### src/rtl/sram_arb_pkg.sv
// Shared types and default timing for the cartridge SRAM arbiter.
package sram_arb_pkg;

  // Arbiter FSM states.
  typedef enum logic [1:0] {
    IDLE = 2'd0,
    CART = 2'd1,
    UC   = 2'd2
  } state_e;

  // Which requester owns the access in flight.
  typedef enum logic {
    OWN_CART = 1'b0,
    OWN_UC   = 1'b1
  } owner_e;

  // Default access shape: 4 clocks, WE low in phases 1..2.
  localparam int ACC_CYCLES_DEF = 4;
  localparam int WE_FIRST_DEF   = 1;
  localparam int WE_LAST_DEF    = 2;

  // One SRAM command as latched from a requester.
  typedef struct packed {
    logic        we;
    logic [14:0] addr;
    logic [7:0]  wdata;
  } cmd_t;

  // Map a busy state to the requester that owns it.
  function automatic owner_e state_owner(input state_e s);
    return (s == UC) ? OWN_UC : OWN_CART;
  endfunction

endpackage

### src/rtl/sram_seq.sv
// Fixed-length SRAM access sequencer: phase counter plus registered strobes.
// A start pulse begins phase 0 on the next cycle; a start coinciding with
// the last phase chains the next access with no idle cycle.
module sram_seq
  import sram_arb_pkg::*;
#(
  parameter int ACC_CYCLES = ACC_CYCLES_DEF,
  parameter int WE_FIRST   = WE_FIRST_DEF,
  parameter int WE_LAST    = WE_LAST_DEF
) (
  input  logic clk,
  input  logic rst,
  input  logic start_i,     // begin an access at this edge
  input  logic we_i,        // write access (valid with start_i)
  input  logic nowe_i,      // suppress the WE pulse (write protect)
  output logic cap_o,       // register ram_din at this edge
  output logic last_o,      // current cycle is the final phase
  output logic ram_oe_n_o,
  output logic ram_we_n_o,
  output logic ram_dq_oe_o
);

  localparam int PW = $clog2(ACC_CYCLES);
  localparam logic [PW-1:0] P_LAST = PW'(ACC_CYCLES - 1);
  localparam logic [PW-1:0] P_CAP  = PW'(ACC_CYCLES - 2);
  localparam logic [PW-1:0] P_WF   = PW'(WE_FIRST);
  localparam logic [PW-1:0] P_WL   = PW'(WE_LAST);

  logic          active_q, active_d;
  logic [PW-1:0] p_q, p_d;
  logic          we_q, we_d;
  logic          nowe_q, nowe_d;
  logic          oe_n_q, oe_n_d;
  logic          we_n_q, we_n_d;
  logic          dq_oe_q, dq_oe_d;

  // Next phase, then strobes decoded from the next phase so pins are flops.
  always_comb begin
    active_d = active_q;
    p_d      = p_q;
    we_d     = we_q;
    nowe_d   = nowe_q;
    if (start_i) begin
      active_d = 1'b1;
      p_d      = '0;
      we_d     = we_i;
      nowe_d   = nowe_i;
    end else if (active_q) begin
      if (p_q == P_LAST) begin
        active_d = 1'b0;
        p_d      = '0;
      end else begin
        p_d = p_q + 1'b1;
      end
      // Write protect is re-sampled during phase 0 for the remaining phases.
      if (p_q == '0) nowe_d = nowe_i;
    end
    oe_n_d  = !(active_d && !we_d);
    dq_oe_d = active_d && we_d;
    we_n_d  = !(active_d && we_d && !nowe_d && (p_d >= P_WF) && (p_d <= P_WL));
  end

  // Sequencer state and pin registers; reset truncates any access.
  always_ff @(posedge clk) begin
    if (rst) begin
      active_q <= 1'b0;
      p_q      <= '0;
      we_q     <= 1'b0;
      nowe_q   <= 1'b0;
      oe_n_q   <= 1'b1;
      we_n_q   <= 1'b1;
      dq_oe_q  <= 1'b0;
    end else begin
      active_q <= active_d;
      p_q      <= p_d;
      we_q     <= we_d;
      nowe_q   <= nowe_d;
      oe_n_q   <= oe_n_d;
      we_n_q   <= we_n_d;
      dq_oe_q  <= dq_oe_d;
    end
  end

  assign cap_o       = active_q && (p_q == P_CAP);
  assign last_o      = active_q && (p_q == P_LAST);
  assign ram_oe_n_o  = oe_n_q;
  assign ram_we_n_o  = we_n_q;
  assign ram_dq_oe_o = dq_oe_q;

endmodule

### src/rtl/sram_arbiter.sv
// Two-requester SRAM arbiter: cart (strict priority, one-deep pending slot)
// and microcontroller byte port, sharing one fixed-length access sequencer.
//
// uc handshake (4-phase): uc_req rises with a stable command; uc_ack rises
// one cycle after the access ends and holds with uc_rdata valid; uc_req
// falls; uc_ack falls the cycle after uc_req is sampled low. A new uc access
// is only started while uc_ack is low.
module sram_arbiter
  import sram_arb_pkg::*;
#(
  parameter int ACC_CYCLES = ACC_CYCLES_DEF,
  parameter int WE_FIRST   = WE_FIRST_DEF,
  parameter int WE_LAST    = WE_LAST_DEF
) (
  input  logic        clk,
  input  logic        rst,
  input  logic        cart_req,
  input  logic        cart_we,
  input  logic [14:0] cart_addr,
  input  logic [7:0]  cart_wdata,
  output logic [7:0]  cart_rdata,
  output logic        cart_done,
  input  logic        cart_wp,
  output logic        cart_ovf,
  input  logic        uc_req,
  input  logic        uc_we,
  input  logic [14:0] uc_addr,
  input  logic [7:0]  uc_wdata,
  output logic [7:0]  uc_rdata,
  output logic        uc_ack,
  output logic [14:0] ram_addr,
  output logic [7:0]  ram_dout,
  input  logic [7:0]  ram_din,
  output logic        ram_dq_oe,
  output logic        ram_oe_n,
  output logic        ram_we_n,
  output state_e      dbg_state,
  output logic        dbg_pend
);

  state_e      state_q, state_d;
  logic        pend_q, pend_d;
  cmd_t        pend_cmd_q, pend_cmd_d;
  logic        ovf_q, ovf_d;
  logic        acc_we_q, acc_we_d;
  logic [7:0]  cart_rdata_q, cart_rdata_d;
  logic [7:0]  uc_rdata_q, uc_rdata_d;
  logic        cart_done_q, cart_done_d;
  logic        uc_ack_q, uc_ack_d;
  logic [14:0] ram_addr_q, ram_addr_d;
  logic [7:0]  ram_dout_q, ram_dout_d;

  cmd_t   cart_in, cart_cmd;
  logic   cart_want, take_cart, take_uc, start, start_we, nowe;
  logic   seq_cap, seq_last;
  owner_e own;

  // Arbitration, pending-slot bookkeeping and registered output updates.
  always_comb begin
    state_d      = state_q;
    pend_d       = pend_q;
    pend_cmd_d   = pend_cmd_q;
    ovf_d        = ovf_q;
    acc_we_d     = acc_we_q;
    cart_rdata_d = cart_rdata_q;
    uc_rdata_d   = uc_rdata_q;
    cart_done_d  = 1'b0;
    uc_ack_d     = uc_ack_q;
    ram_addr_d   = ram_addr_q;
    ram_dout_d   = ram_dout_q;
    take_cart    = 1'b0;
    take_uc      = 1'b0;
    start_we     = 1'b0;

    // A same-cycle cart_req counts as pending so it can start immediately.
    cart_in   = '{we: cart_we, addr: cart_addr, wdata: cart_wdata};
    cart_want = pend_q || cart_req;
    cart_cmd  = pend_q ? pend_cmd_q : cart_in;
    own       = state_owner(state_q);

    case (state_q)
      IDLE: begin
        if (cart_want)                take_cart = 1'b1;
        else if (uc_req && !uc_ack_q) take_uc   = 1'b1;
      end
      CART, UC: begin
        if (seq_last) begin
          if (cart_want) take_cart = 1'b1;
          else           state_d   = IDLE;
        end
      end
      default: state_d = IDLE;
    endcase

    if (take_cart) begin
      state_d    = CART;
      ram_addr_d = cart_cmd.addr;
      ram_dout_d = cart_cmd.wdata;
      start_we   = cart_cmd.we;
    end else if (take_uc) begin
      state_d    = UC;
      ram_addr_d = uc_addr;
      ram_dout_d = uc_wdata;
      start_we   = uc_we;
    end
    start = take_cart || take_uc;
    if (start) acc_we_d = start_we;

    // One-deep cart slot: a request while full is lost and flagged.
    if (cart_req) begin
      if (pend_q) begin
        ovf_d = 1'b1;
      end else if (!take_cart) begin
        pend_d     = 1'b1;
        pend_cmd_d = cart_in;
      end
    end
    if (take_cart && pend_q) pend_d = 1'b0;

    // Read data lands in the owner's register; writes leave it untouched.
    if (seq_cap && !acc_we_q) begin
      if (own == OWN_CART) cart_rdata_d = ram_din;
      else                 uc_rdata_d   = ram_din;
    end

    if (seq_last && (state_q == CART)) cart_done_d = 1'b1;
    if (seq_last && (state_q == UC))   uc_ack_d    = 1'b1;
    else if (uc_ack_q && !uc_req)      uc_ack_d    = 1'b0;

    // Write protect only applies to accesses owned by the cart.
    nowe = cart_wp && (start ? take_cart : (state_q == CART));
  end

  // Arbiter registers with synchronous reset.
  always_ff @(posedge clk) begin
    if (rst) begin
      state_q      <= IDLE;
      pend_q       <= 1'b0;
      pend_cmd_q   <= '0;
      ovf_q        <= 1'b0;
      acc_we_q     <= 1'b0;
      cart_rdata_q <= '0;
      uc_rdata_q   <= '0;
      cart_done_q  <= 1'b0;
      uc_ack_q     <= 1'b0;
      ram_addr_q   <= '0;
      ram_dout_q   <= '0;
    end else begin
      state_q      <= state_d;
      pend_q       <= pend_d;
      pend_cmd_q   <= pend_cmd_d;
      ovf_q        <= ovf_d;
      acc_we_q     <= acc_we_d;
      cart_rdata_q <= cart_rdata_d;
      uc_rdata_q   <= uc_rdata_d;
      cart_done_q  <= cart_done_d;
      uc_ack_q     <= uc_ack_d;
      ram_addr_q   <= ram_addr_d;
      ram_dout_q   <= ram_dout_d;
    end
  end

  sram_seq #(
    .ACC_CYCLES(ACC_CYCLES),
    .WE_FIRST  (WE_FIRST),
    .WE_LAST   (WE_LAST)
  ) u_seq (
    .clk        (clk),
    .rst        (rst),
    .start_i    (start),
    .we_i       (start_we),
    .nowe_i     (nowe),
    .cap_o      (seq_cap),
    .last_o     (seq_last),
    .ram_oe_n_o (ram_oe_n),
    .ram_we_n_o (ram_we_n),
    .ram_dq_oe_o(ram_dq_oe)
  );

  assign cart_rdata = cart_rdata_q;
  assign cart_done  = cart_done_q;
  assign cart_ovf   = ovf_q;
  assign uc_rdata   = uc_rdata_q;
  assign uc_ack     = uc_ack_q;
  assign ram_addr   = ram_addr_q;
  assign ram_dout   = ram_dout_q;
  assign dbg_state  = state_q;
  assign dbg_pend   = pend_q;

endmodule

### config.mk
export PLATFORM = ihp-sg13g2
export DESIGN_NAME = sram_arbiter
export DESIGN_NICKNAME = d
export VERILOG_FILES = /design/src/rtl/sram_arb_pkg.sv /design/src/rtl/sram_seq.sv /design/src/rtl/sram_arbiter.sv
export SDC_FILE = /design/constraint.sdc
export NUM_CORES = 1
export LEC_CHECK = 0
export BUFFER_PORTS_ARGS = -buffer_cell sg13g2_buf_4
export CORE_MARGIN = 20
export CORE_UTILIZATION = 49
export CTS_CLUSTER_SIZE = 5
export DETAILED_ROUTE_END_ITERATION = 8
export MAX_ROUTING_LAYER = Metal4
export PLACE_DENSITY_LB_ADDON = 0.15
export SYNTH_ARGS = -nofsm -noshare
export SYNTH_HDL_FRONTEND = slang
export SYNTH_SLANG_ARGS = --single-unit
export TNS_END_PERCENT = 100
### constraint.sdc
create_clock -name clk -period 1.2 [get_ports clk]
set_input_delay 0.12 -clock clk [delete_from_list [all_inputs] [get_ports clk]]
set_output_delay 0.12 -clock clk [all_outputs]
set_load 0.03 [all_outputs]
==> metrics.md, run 1 <==
| Metric | Value |
|---|---|
| Status | `finished with violations` |
| Violated checks | `max-fanout violations` |
| Tap cells | `0` |
| Distinct cells, synth | `32` |
| Max-fanout violation count | `1` |
| Setup Skew | `~3.2 ps` |
| Fmax | `between 800 and 900 MHz` |
| RSZ-0062 raised after global routing | `yes` |
| Max FO, Critical Path | `4` |
| Starting density of the core | `about half` |
| Leading cell type in the layout, fill and taps excluded | `buf_4` |
| Util after Layout | `76.9%` |
| TritonCTS Buffers | `17` |
| Overall die area | `0.0260 mm^2` |
| Int Pwr | `between 0.005 and 0.006 W` |
| Largest net degree at the start of global routing | `17` |
| Clock slew at reported path FFs | `30 ps` |
| DR iter-0 viols | `around 230` |
| Worst setup EP type | `flop` |
| Rows | `31` |
| Clk sinks | `slightly below 80` |
| Leakage | `~300 nW` |
| Setup TNS | `0 ps` |
| Total gr overflow | `0` |
| Synthesized instance count | `about 430` |
| Fin nets | `slightly below 800` |
| Worst skew pair latency | `between 300 and 400 ps` |
| Vias in the first global route | `roughly 4,000` |
| Commonest non-fill, non-tap cells in the layout | `118 x buf_4, 78 x tiehi, 72 x dfrbpq_1` |
| Area Growth Syn to Fin | `51.5%` |
| Gr usage total | `approximately 12%` |
| Drt wl/cell | `approximately 24 um` |
| Tcrit/Tclk final | `99.6%` |
| Drt pass-1 iters | `4` |
| Routed WL | `17,200 um` |
| Worst-margin pin slew | `294 ps` |
| Max VDD drop | `between 15 and 20 mV` |
| DIE HEIGHT | `between 150 and 200 um` |
| Setup CP Type | `reg -> reg` |
| Root cell of the clock tree | `buf_4` |
| Share of layout cells above drive strength 1 | `between 30% and 40%` |
| Drt drc | `0` |
| Hold Violations, Final | `0` |
| Via/cell ratio | `~5.5` |
| Hold slack | `13.1 ps` |
| Placer's final routability congestion estimate | `around 0.67` |
| Average cell area after synthesis | `approximately 17 um^2` |
| Antenna-violating nets left | `0` |
| Type of the most critical hold path | `in -> reg` |
| Initial antenna violation count | `0` |
| Die width | `about 160 um` |
| Final min period | `1200 ps` |
| Logic gate share of total power | `approximately 16%` |
| Antenna cells | `0` |
| Psw | `0.00133 W` |
| Max-slew violations | `0` |
| Worst slack, placed | `-72.6 ps` |
| Sw Share | `between 10% and 20%` |
| # IOs | `between 100 and 150` |
| Slew headroom | `approximately nine tenths` |
| Cell area after synthesis | `approximately 0.007 mm^2` |
| Clock network fraction of design power | `between 20% and 30%` |
| Worst EP arrival | `between 1000 and 1500 ps` |
| Clock Tree Buf Depth | `2` |
| Power Dens Cells | `615 mW/mm^2` |
| Post-DP HPWL | `~13,000 um` |
| Max-Cap Viols | `0` |
| Synth Warn # | `1` |
| Sequential-to-total area share from yosys stat | `approximately 53%` |
| First-pass GRT wire length | `between 20,000 and 30,000 um` |
| Core box area | `approximately 0.014 mm^2` |
| Via count | `3,966` |
| Crit start category | `flop` |
| Fin worst setup slack | `4.24 ps` |
| Worst EP required | `roughly 1400 ps` |
| Reg power frac | `a little under three fifths` |
| H-tree depth | `4` |
| Dominant synthesized flop cell | `dfrbpq_1` |
| # port buffers | `between 100 and 150` |
| CTS tree | `built` |
| #FFs+latches synth | `78` |
| Setup violators final | `0` |
layout make-up:
cell class                      count  area, um^2
Sequential cell                    78        3830
Timing Repair Buffer              223        2920
Fill cell                         570        3270
Inverter                            7        41.7
Tie cell                           78         566
Clock buffer                       28         472
Multi-Input combinational cell    309        3060
Clock inverter                      2        10.9
routing by layer:
layer	share of wire, %	vias to the layer above	track usage, %	wire [um]
Metal5	0	-	-	0
Metal1	-	2046	-	-
Metal4	4.7	0	0.0877	800
Metal3	40	132	12.3	6860
Metal2	55	1788	24.7	9500
synth_stat cells (all sizes together), types with 3 or more instances:
cell type / n / area [um^2]
nor2b: 5 / 49.0
nand3: 3 / 27.2
o21ai: 52 / 472
nor3: 8 / 72.6
a21oi: 44 / 508
nor2: 16 / 116
a22oi: 4 / 43.4
and2: 3 / 27.2
nand2b: 46 / 423
inv: 7 / 38.1
nand2: 88 / 719
buf: 32 / 319
dfrbpq: 78 / 3820
a221oi: 25 / 363
per-stage QoR:
stage               total power [W]  std cells  instance area, um^2
global route                0.00695        725                10900
CTS                         0.00668        715                10700
global placement            0.00473        644                 9550
finish                      0.00670        725                10900
floorplan                   0.00435        504                 7800
detailed placement          0.00476        644                 9550
flip-flops by register name, indices dropped and copies added, names as in the netlist, 2 cells and up:
signal      flops
uc_rdata        8
ram_addr       15
dbg_state       2
ram_dout        8
u_seq.p_q       2
cart_rdata      8
pend_cmd_q     24
what timing repair did:
item | in CTS | in global routing
setup endpoints to repair | 46 | 54
pin swaps | 4 | 16
hold endpoints to repair | 41 | 1
gates resized for setup | 16 | 27
setup buffers | 8 | 10
hold buffers | 33 | 1
kinds of logic (layout without fill, tap and decap cells):
family	after synthesis	in the layout	synth area share (%)
muxes	1	1	0.252
other	1	78	0.101
and+or+nand+nor	180	180	21.8
DFF	78	78	53.1
buffers and inverters	39	260	4.97
xor gates and xnor gates	2	2	0.403
AOI/OAI and AO/OA	126	126	19.4
path summary, 6_finish.rpt:
check	cells after the start	slack (ps)	to	start
max	8	4	u_seq.ram_dq_oe_o	u_seq.p_q[1]
min	3	10	ram_dout[4]	uc_wdata[4]
max reg2reg	8	4	u_seq.ram_dq_oe_o	u_seq.p_q[1]
min reg2reg	2	280	cart_ovf	cart_ovf
power groups by stage:
stage	registers (W)	logic (W)	clock network, W
2_1_floorplan	0.00391	0.000440	0
3_3_place_gp	0.00382	0.000911	0
3_5_place_dp	0.00383	0.000929	0
4_1_cts	0.00379	0.00103	0.00186
5_1_grt	0.00380	0.00117	0.00198
6_report	0.00379	0.00108	0.00183
worst max-delay path: stages, from the launching register on:
cell and delay, ps:
dfrbpq_2 210, buf_8 80, nand3_1 120, buf_2 120
nor3_1 130, a221oi_1 70, buf_2 120, a21oi_1 110
nor2b_2 120
No activity file was read; power rests on OpenSTA's default activity.
==> run 2: changes to the inputs <==
- PLACE_DENSITY_LB_ADDON: 0.15 -> 0.25
- SKIP_LAST_GASP: unset -> 1
==> run 2 against run 1 <==
  * The run ends with max-fanout violations, negative setup slack unresolved
  * Hold slack improved by 13 ps
  * Clock power about the same
  * Non-clock buffer count increased by 11
  * Critical path depth increased by 1
  * Wire length increased by 1.8%
  * Flip-flop and latch count unchanged
  * Critical path type unchanged
==> metrics.md, run 2 (same netlist as run 1, synthesis figures left out) <==
| Metric | Value |
|---|---|
| Antenna-violating nets left | `0 (unchanged)` |
| Max-Cap Viols | `0 (unchanged)` |
| DP Area | `0.00964 mm^2 (+0.87%)` |
| Max VDD drop | `11.3 mV (-40%)` |
| Max FFs per register | `24 (unchanged)` |
| Critical Path Max Stage Delay | `200 ps (about the same)` |
| Crit start category | `flop` |
| First-pass GRT wire length | `26,900 um (+1.2%)` |
| Tap cells | `0 (unchanged)` |
| FILL cells | `535 (-6.1%)` |
| Worst skew pair latency | `330 ps (about the same)` |
| Non-filler cells, final | `738 (+1.8%)` |
| Metal4 routed WL | `915 um (+14%)` |
| Setup Skew | `4.51 ps (+1.26 ps)` |
| Metal3 usage | `13.1% (+0.76 points)` |
| Final instance area | `0.0111 mm^2 (+1.8%)` |
| CP top delay family | `buffers and inverters` |
| GR Layer Usage Metal4 | `0.263% (+0.18 points)` |
| # IOs | `109 (unchanged)` |
| Fin nets | `786 (+1.4%)` |
| Leakage | `299 nW (-1.4%)` |
| Violated checks | `max-fanout violations, negative setup slack` |
| Setup CP Type | `reg -> reg` |
| Hold Violations, Final | `0 (unchanged)` |
| Placer's final routability congestion estimate | `0.684 (+1.8%)` |
| Via count | `3,960 (-0.15%)` |
| Root cell of the clock tree | `buf_4` |
| Worst EP arrival | `1490 ps (+80 ps)` |
| Status | `finished with violations` |
| Leading cell type in the layout, fill and taps excluded | `buf_4` |
| TritonCTS Buffers | `17 (unchanged)` |
| Max-fanout violation count | `1 (unchanged)` |
| Routed WL | `17,500 um (+1.8%)` |
| Overall die area | `0.0260 mm^2 (unchanged)` |
| Vias in the first global route | `4,034 (+1.3%)` |
| Clock slew at reported path FFs | `30 ps (about the same)` |
| Area Growth Syn to Fin | `54.2%` |
| DR iter-0 viols | `264 (+14%)` |
| Inst Count DP | `653 (+1.4%)` |
| Rows | `31 (unchanged)` |
| Worst setup EP type | `flop` |
| Via/cell ratio | `5.37 (-1.9%)` |
| Worst-margin pin slew | `228 ps (-66.3 ps)` |
| Gr usage total | `12.5% (+0.19 points)` |
| Core box area | `0.0142 mm^2 (unchanged)` |
| DRT Metal2 WL | `9430 um (-0.71%)` |
| Max-slew violations | `0 (unchanged)` |
| Fmax | `784 MHz (-6.3%)` |
| Starting density of the core | `50.8% (unchanged)` |
| Commonest non-fill, non-tap cells in the layout | `116 x buf_4, 78 x tiehi, 72 x dfrbpq_1` |
| Die width | `161 um (unchanged)` |
| Register bank with the most flops | `pend_cmd_q` |
| Slew headroom | `90.9% (+2.6 points)` |
| Final min period | `1280 ps (+80.2 ps)` |
| DIE HEIGHT | `161 um (unchanged)` |
| Drt wl/cell | `23.7 um (about the same)` |
| Slowest CP cell | `dfrbpq_2` |
| WP buf/inv | `4 (+1)` |
| Power Dens Cells | `608 mW/mm^2 (-1.1%)` |
| Clk sinks | `78 (unchanged)` |
| Drt drc | `0 (unchanged)` |
| Type of the most critical hold path | `in -> reg` |
| Largest net degree at the start of global routing | `17 (unchanged)` |
| Initial antenna violation count | `0 (unchanged)` |
| Antenna cells | `0 (unchanged)` |
| Grt peak-use layer | `Metal2` |
| Share of layout cells above drive strength 1 | `30.4% (+0.15 points)` |
| Tcrit/Tclk final | `106% (+6.7 points)` |
| Setup violators final | `31 (+31)` |
| Max FO, Critical Path | `4 (unchanged)` |
| Worst EP required | `1410 ps (about the same)` |
| GR Util Metal2 | `24.1% (-0.56 points)` |
| Total gr overflow | `0 (unchanged)` |
| H-tree depth | `4 (unchanged)` |
| Clock Tree Buf Depth | `2 (unchanged)` |
| CP cell instances | `buf_1, and3_2, a221oi_1, buf_2, buf_1, o21ai_1, buf_2, nor2_1, or4_1` |
| Drt pass-1 iters | `4 (unchanged)` |
| Post-DP HPWL | `12,900 um (+0.26%)` |
| Fin worst setup slack | `-75.9 ps (-80.2 ps)` |
| RSZ-0062 raised after global routing | `yes` |
| WL Metal3 | `7110 um (+3.7%)` |
| # port buffers | `108 (unchanged)` |
| CTS tree | `built` |
-- run 2: cell type report --
class / count / area, um^2 / area share (%)
flip-flops and latches: 78 / 3830 / 34.5
tie cells: 78 / 566 / 5.10
inverters: 7 / 39.9 / 0.360
repair buffers: 234 / 3080 / 27.8
clock buffers: 30 / 486 / 4.38
clock inverters: 2 / 10.9 / 0.0981
multi-input cells: 309 / 3080 / 27.8
-- run 2: worst min-delay path, cell delays in order --
cell      delay [ps]
buf_4             60
o21ai_1           80
a221oi_1          60
-- run 2: timing repair --
action                                  4_1_cts  5_1_grt
gates resized for setup                      16       28
endpoints found under the hold margin        42        0
setup buffers                                 9       11
pin swaps                                    13       26
endpoints found under the setup margin       47       70
hold buffers                                 34        0
-- run 2: metrics by stage --
| stage | hold WS (ps) | setup TNS (ps) | util (%) | worst slack (ps) | total power (W) |
|---|---|---|---|---|---|
| after floorplan | 219 | -5.01 | - | -5.01 | 0.00435 |
| after global placement | 277 | -36.3 | 68.0 | -8.36 | 0.00474 |
| after detailed placement | 281 | -1520 | 68.0 | -64.1 | 0.00476 |
| after CTS | 15.9 | -13.9 | 76.6 | -9.64 | 0.00671 |
| after global routing | 17.3 | -4200 | 78.3 | -132 | 0.00698 |
| final | 26.2 | -870 | 78.3 | -75.9 | 0.00675 |
-- run 2: worst paths after layout --
path	from	to	slack [ps]	depth (start not counted)
min	uc_addr[6]	ram_addr[6]	30	3
min reg2reg	cart_rdata[6]	cart_rdata[6]	300	2
max	u_seq.active_q	u_seq.ram_we_n_o	-80	9
max reg2reg	u_seq.active_q	u_seq.ram_we_n_o	-80	9
-- run 2: metal layers --
layer / part of all wire, % / vias up
Metal3: 41 / 151
Metal1: - / 2073
Metal5: 0 / -
Metal4: 5.2 / 0
Metal2: 54 / 1736
-- run 2: power by group --
part | internal (W) | switching (W) | total (W)
Combinational | 0.000557 | 0.000557 | 0.00111
Clock | 0.00113 | 0.000705 | 0.00184
Sequential | 0.00373 | 0.0000703 | 0.00380
Total | 0.00542 | 0.00133 | 0.00675
==> run 3: changes to the inputs <==
- CELL_PAD_IN_SITES_DETAIL_PLACEMENT: unset -> 1
- CELL_PAD_IN_SITES_GLOBAL_PLACEMENT: unset -> 2
- CORE_UTILIZATION: 49 -> 32
==> run 3 against run 2 <==
  * The run ends with max-fanout violations unresolved
  * First-iteration DRC count is 62% lower
  * Global-route usage down 2.9 points
  * Clock skew rose by 1.3 ps
  * Wire length up 7.2%
  * Flip-flop and latch count unchanged
  * Die area up 39%
  * Utilization is 26 points lower
  * Hold slack got worse by 10 ps
  * Highest routed layer unchanged
  * Register-to-register slack improved by 100 ps
  * Cell count down 2.2%
  * Fmax is 8.9% higher
==> metrics.md, run 3 (same netlist as run 1, synthesis figures left out) <==
| Metric | Value |
|---|---|
| Tap cells | `0 (unchanged)` |
| Slew headroom | `90.0% (-0.95 points)` |
| DIE HEIGHT | `190 um (+18%)` |
| Final min period | `1170 ps (-104 ps)` |
| Share of layout cells above drive strength 1 | `29.9% (-0.44 points)` |
| Placer's final routability congestion estimate | `0.660 (-3.6%)` |
| Via count | `3,814 (-3.7%)` |
| Starting density of the core | `33.5% (-17 points)` |
| Largest net degree at the start of global routing | `17 (unchanged)` |
| Setup Skew | `5.85 ps (+1.35 ps)` |
| Register bank with the most flops | `pend_cmd_q` |
| Core box area | `0.0215 mm^2 (+52%)` |
| Worst EP arrival | `1350 ps (-140 ps)` |
| Psw | `0.00152 W (+14%)` |
| Max-slew violations | `0 (unchanged)` |
| Status | `finished with violations` |
| Type of the most critical hold path | `in -> reg` |
| TritonCTS Buffers | `17 (unchanged)` |
| Drt pass-1 iters | `4 (unchanged)` |
| CTS tree | `built` |
| Worst setup EP type | `flop` |
| Leading cell type in the layout, fill and taps excluded | `buf_4` |
| Initial antenna violation count | `0 (unchanged)` |
| Max FO, Critical Path | `8 (+4)` |
| # IOs | `109 (unchanged)` |
| Worst slack, placed | `-37.4 ps (+26.7 ps)` |
| Antenna-violating nets left | `0 (unchanged)` |
| Max VDD drop | `7.85 mV (-31%)` |
| Clk sinks | `78 (unchanged)` |
| Drt drc | `0 (unchanged)` |
| Total gr overflow | `0 (unchanged)` |
| Logic gate share of total power | `13.8% (-2.7 points)` |
| Clock Tree Buf Depth | `2 (unchanged)` |
| Setup CP Type | `reg -> reg` |
| # port buffers | `108 (unchanged)` |
| Gr usage total | `9.60% (-2.9 points)` |
| Crit start category | `flop` |
| Worst skew pair latency | `300 ps (-30 ps)` |
| Vias in the first global route | `4,187 (+3.8%)` |
| Clock network fraction of design power | `38.1% (+11 points)` |
| First-pass GRT wire length | `28,300 um (+5.4%)` |
| Metal4 routed WL | `239 um (-74%)` |
| Inst Count DP | `647 (-0.92%)` |
| Violated checks | `max-fanout violations` |
| WL Metal3 | `8160 um (+15%)` |
| Root cell of the clock tree | `buf_8` |
| Commonest non-fill, non-tap cells in the layout | `117 x buf_4, 78 x tiehi, 73 x dfrbpq_1` |
| CP cell instances | `and3_2, a221oi_1, nor2b_2, buf_8, buf_1, nand2_2, a21oi_2` |
| Post-DP HPWL | `14,600 um (+13%)` |
| Rows | `38 (+23%)` |
| DR iter-0 viols | `101 (-62%)` |
| RSZ-0062 raised after global routing | `yes` |
| Drt wl/cell | `25.9 um (+9.6%)` |
| DP Area | `0.00959 mm^2 (-0.43%)` |
| H-tree depth | `4 (unchanged)` |
| Slowest CP cell | `nor2b_2` |
| Die width | `190 um (+18%)` |
| Fmax | `853 MHz (+8.9%)` |
| Int Pwr | `0.00637 W (+18%)` |
| Setup TNS | `0 ps (+870 ps)` |
| Hold Violations, Final | `0 (unchanged)` |
| Max-Cap Viols | `0 (unchanged)` |
| Final instance area | `0.0112 mm^2 (+1.1%)` |
| DRT Metal2 WL | `10,300 um (+9.4%)` |
| Reg power frac | `48.1% (-8.2 points)` |
| Non-filler cells, final | `722 (-2.2%)` |
| Setup violators final | `0 (-100%)` |
| Antenna cells | `0 (unchanged)` |
| Critical Path Max Stage Delay | `210 ps (about the same)` |
| Leakage | `669 nW (+120%)` |
| Area Growth Syn to Fin | `56.0%` |
| Fin nets | `772 (-1.8%)` |
| Power Dens Cells | `703 mW/mm^2 (+16%)` |
| Via/cell ratio | `5.28 (-1.6%)` |
| Sw Share | `19.2% (-0.52 points)` |
| Worst EP required | `1380 ps (-30 ps)` |
| Overall die area | `0.0361 mm^2 (+39%)` |
| Tcrit/Tclk final | `97.6% (-8.7 points)` |
| Max FFs per register | `24 (unchanged)` |
| Overall power | `0.00789 W (+17%)` |
| Fin worst setup slack | `28.3 ps (+104 ps)` |
| Max-fanout violation count | `1 (unchanged)` |
| Worst-margin pin slew | `251 ps (+23.9 ps)` |
| Clock slew at reported path FFs | `30 ps (about the same)` |
| Routed WL | `18,700 um (+7.2%)` |
==> run 3: worst paths after layout <==
kind	startpoint	to	slack, ps	depth (start not counted)
hold reg to reg	pend_cmd_q[23]	pend_cmd_q[23]	300	2
setup reg to reg	u_seq.p_q[1]	pend_cmd_q[10]	30	7
setup / recovery	u_seq.p_q[1]	pend_cmd_q[10]	30	7
hold / removal	cart_wdata[0]	pend_cmd_q[0]	20	3
==> run 3: repair_timing <==
| item | CTS | global route |
|---|---|---|
| gates resized for setup | 1 | 30 |
| pin swaps | 2 | 11 |
| setup buffers | 1 | 14 |
| hold endpoints to repair | 38 | 0 |
| endpoints found under the setup margin | 14 | 67 |
| hold buffers | 30 | 0 |
==> run 3: area by class of cell <==
class / instances / area [um^2]
fillers: 1435 / 10300
flip-flops and latches: 78 / 3830
multi-input cells: 309 / 3040
repair buffers: 220 / 2900
clock buffers: 28 / 829
tie cells: 78 / 566
inverters: 7 / 45.4
clock inverters: 2 / 10.9
==> run 3: worst max-delay path, delay by kind of cell, from the launching register on <==
family / cells / cell delay, ps
AO/OA/AOI/OAI: 2 / 250
flip-flops: 1 / 200
buffers and inverters: 2 / 220
AND/OR/NAND/NOR: 3 / 390
==> run 3: power by group through the flow <==
stage / clock network (W) / logic [W] / registers (W)
4_1_cts: 0.00307 / 0.00102 / 0.00380
3_5_place_dp: 0 / 0.000954 / 0.00383
2_1_floorplan: 0 / 0.000440 / 0.00391
3_3_place_gp: 0 / 0.000942 / 0.00382
6_report: 0.00300 / 0.00109 / 0.00380
5_1_grt: 0.00317 / 0.00119 / 0.00381
==> run 3: stage by stage <==
| stage | utilization (%) | hold WS (ps) |
|---|---|---|
| finish | 52.2 | 16.1 |
| global route | 52.2 | 4.19 |
| CTS | 50.8 | 1.85 |
| detailed placement | 44.6 | 295 |
| global placement | 44.6 | 278 |
| floorplan | - | 219 |
==> run 3: layer usage <==
metal | up-vias | GRT usage (%) | share of wire (%)
Metal2 | 1734 | 17.4 | 55
Metal5 | - | - | 0
Metal1 | 2042 | - | -
Metal4 | 0 | 0 | 1.3
Metal3 | 38 | 11.0 | 44
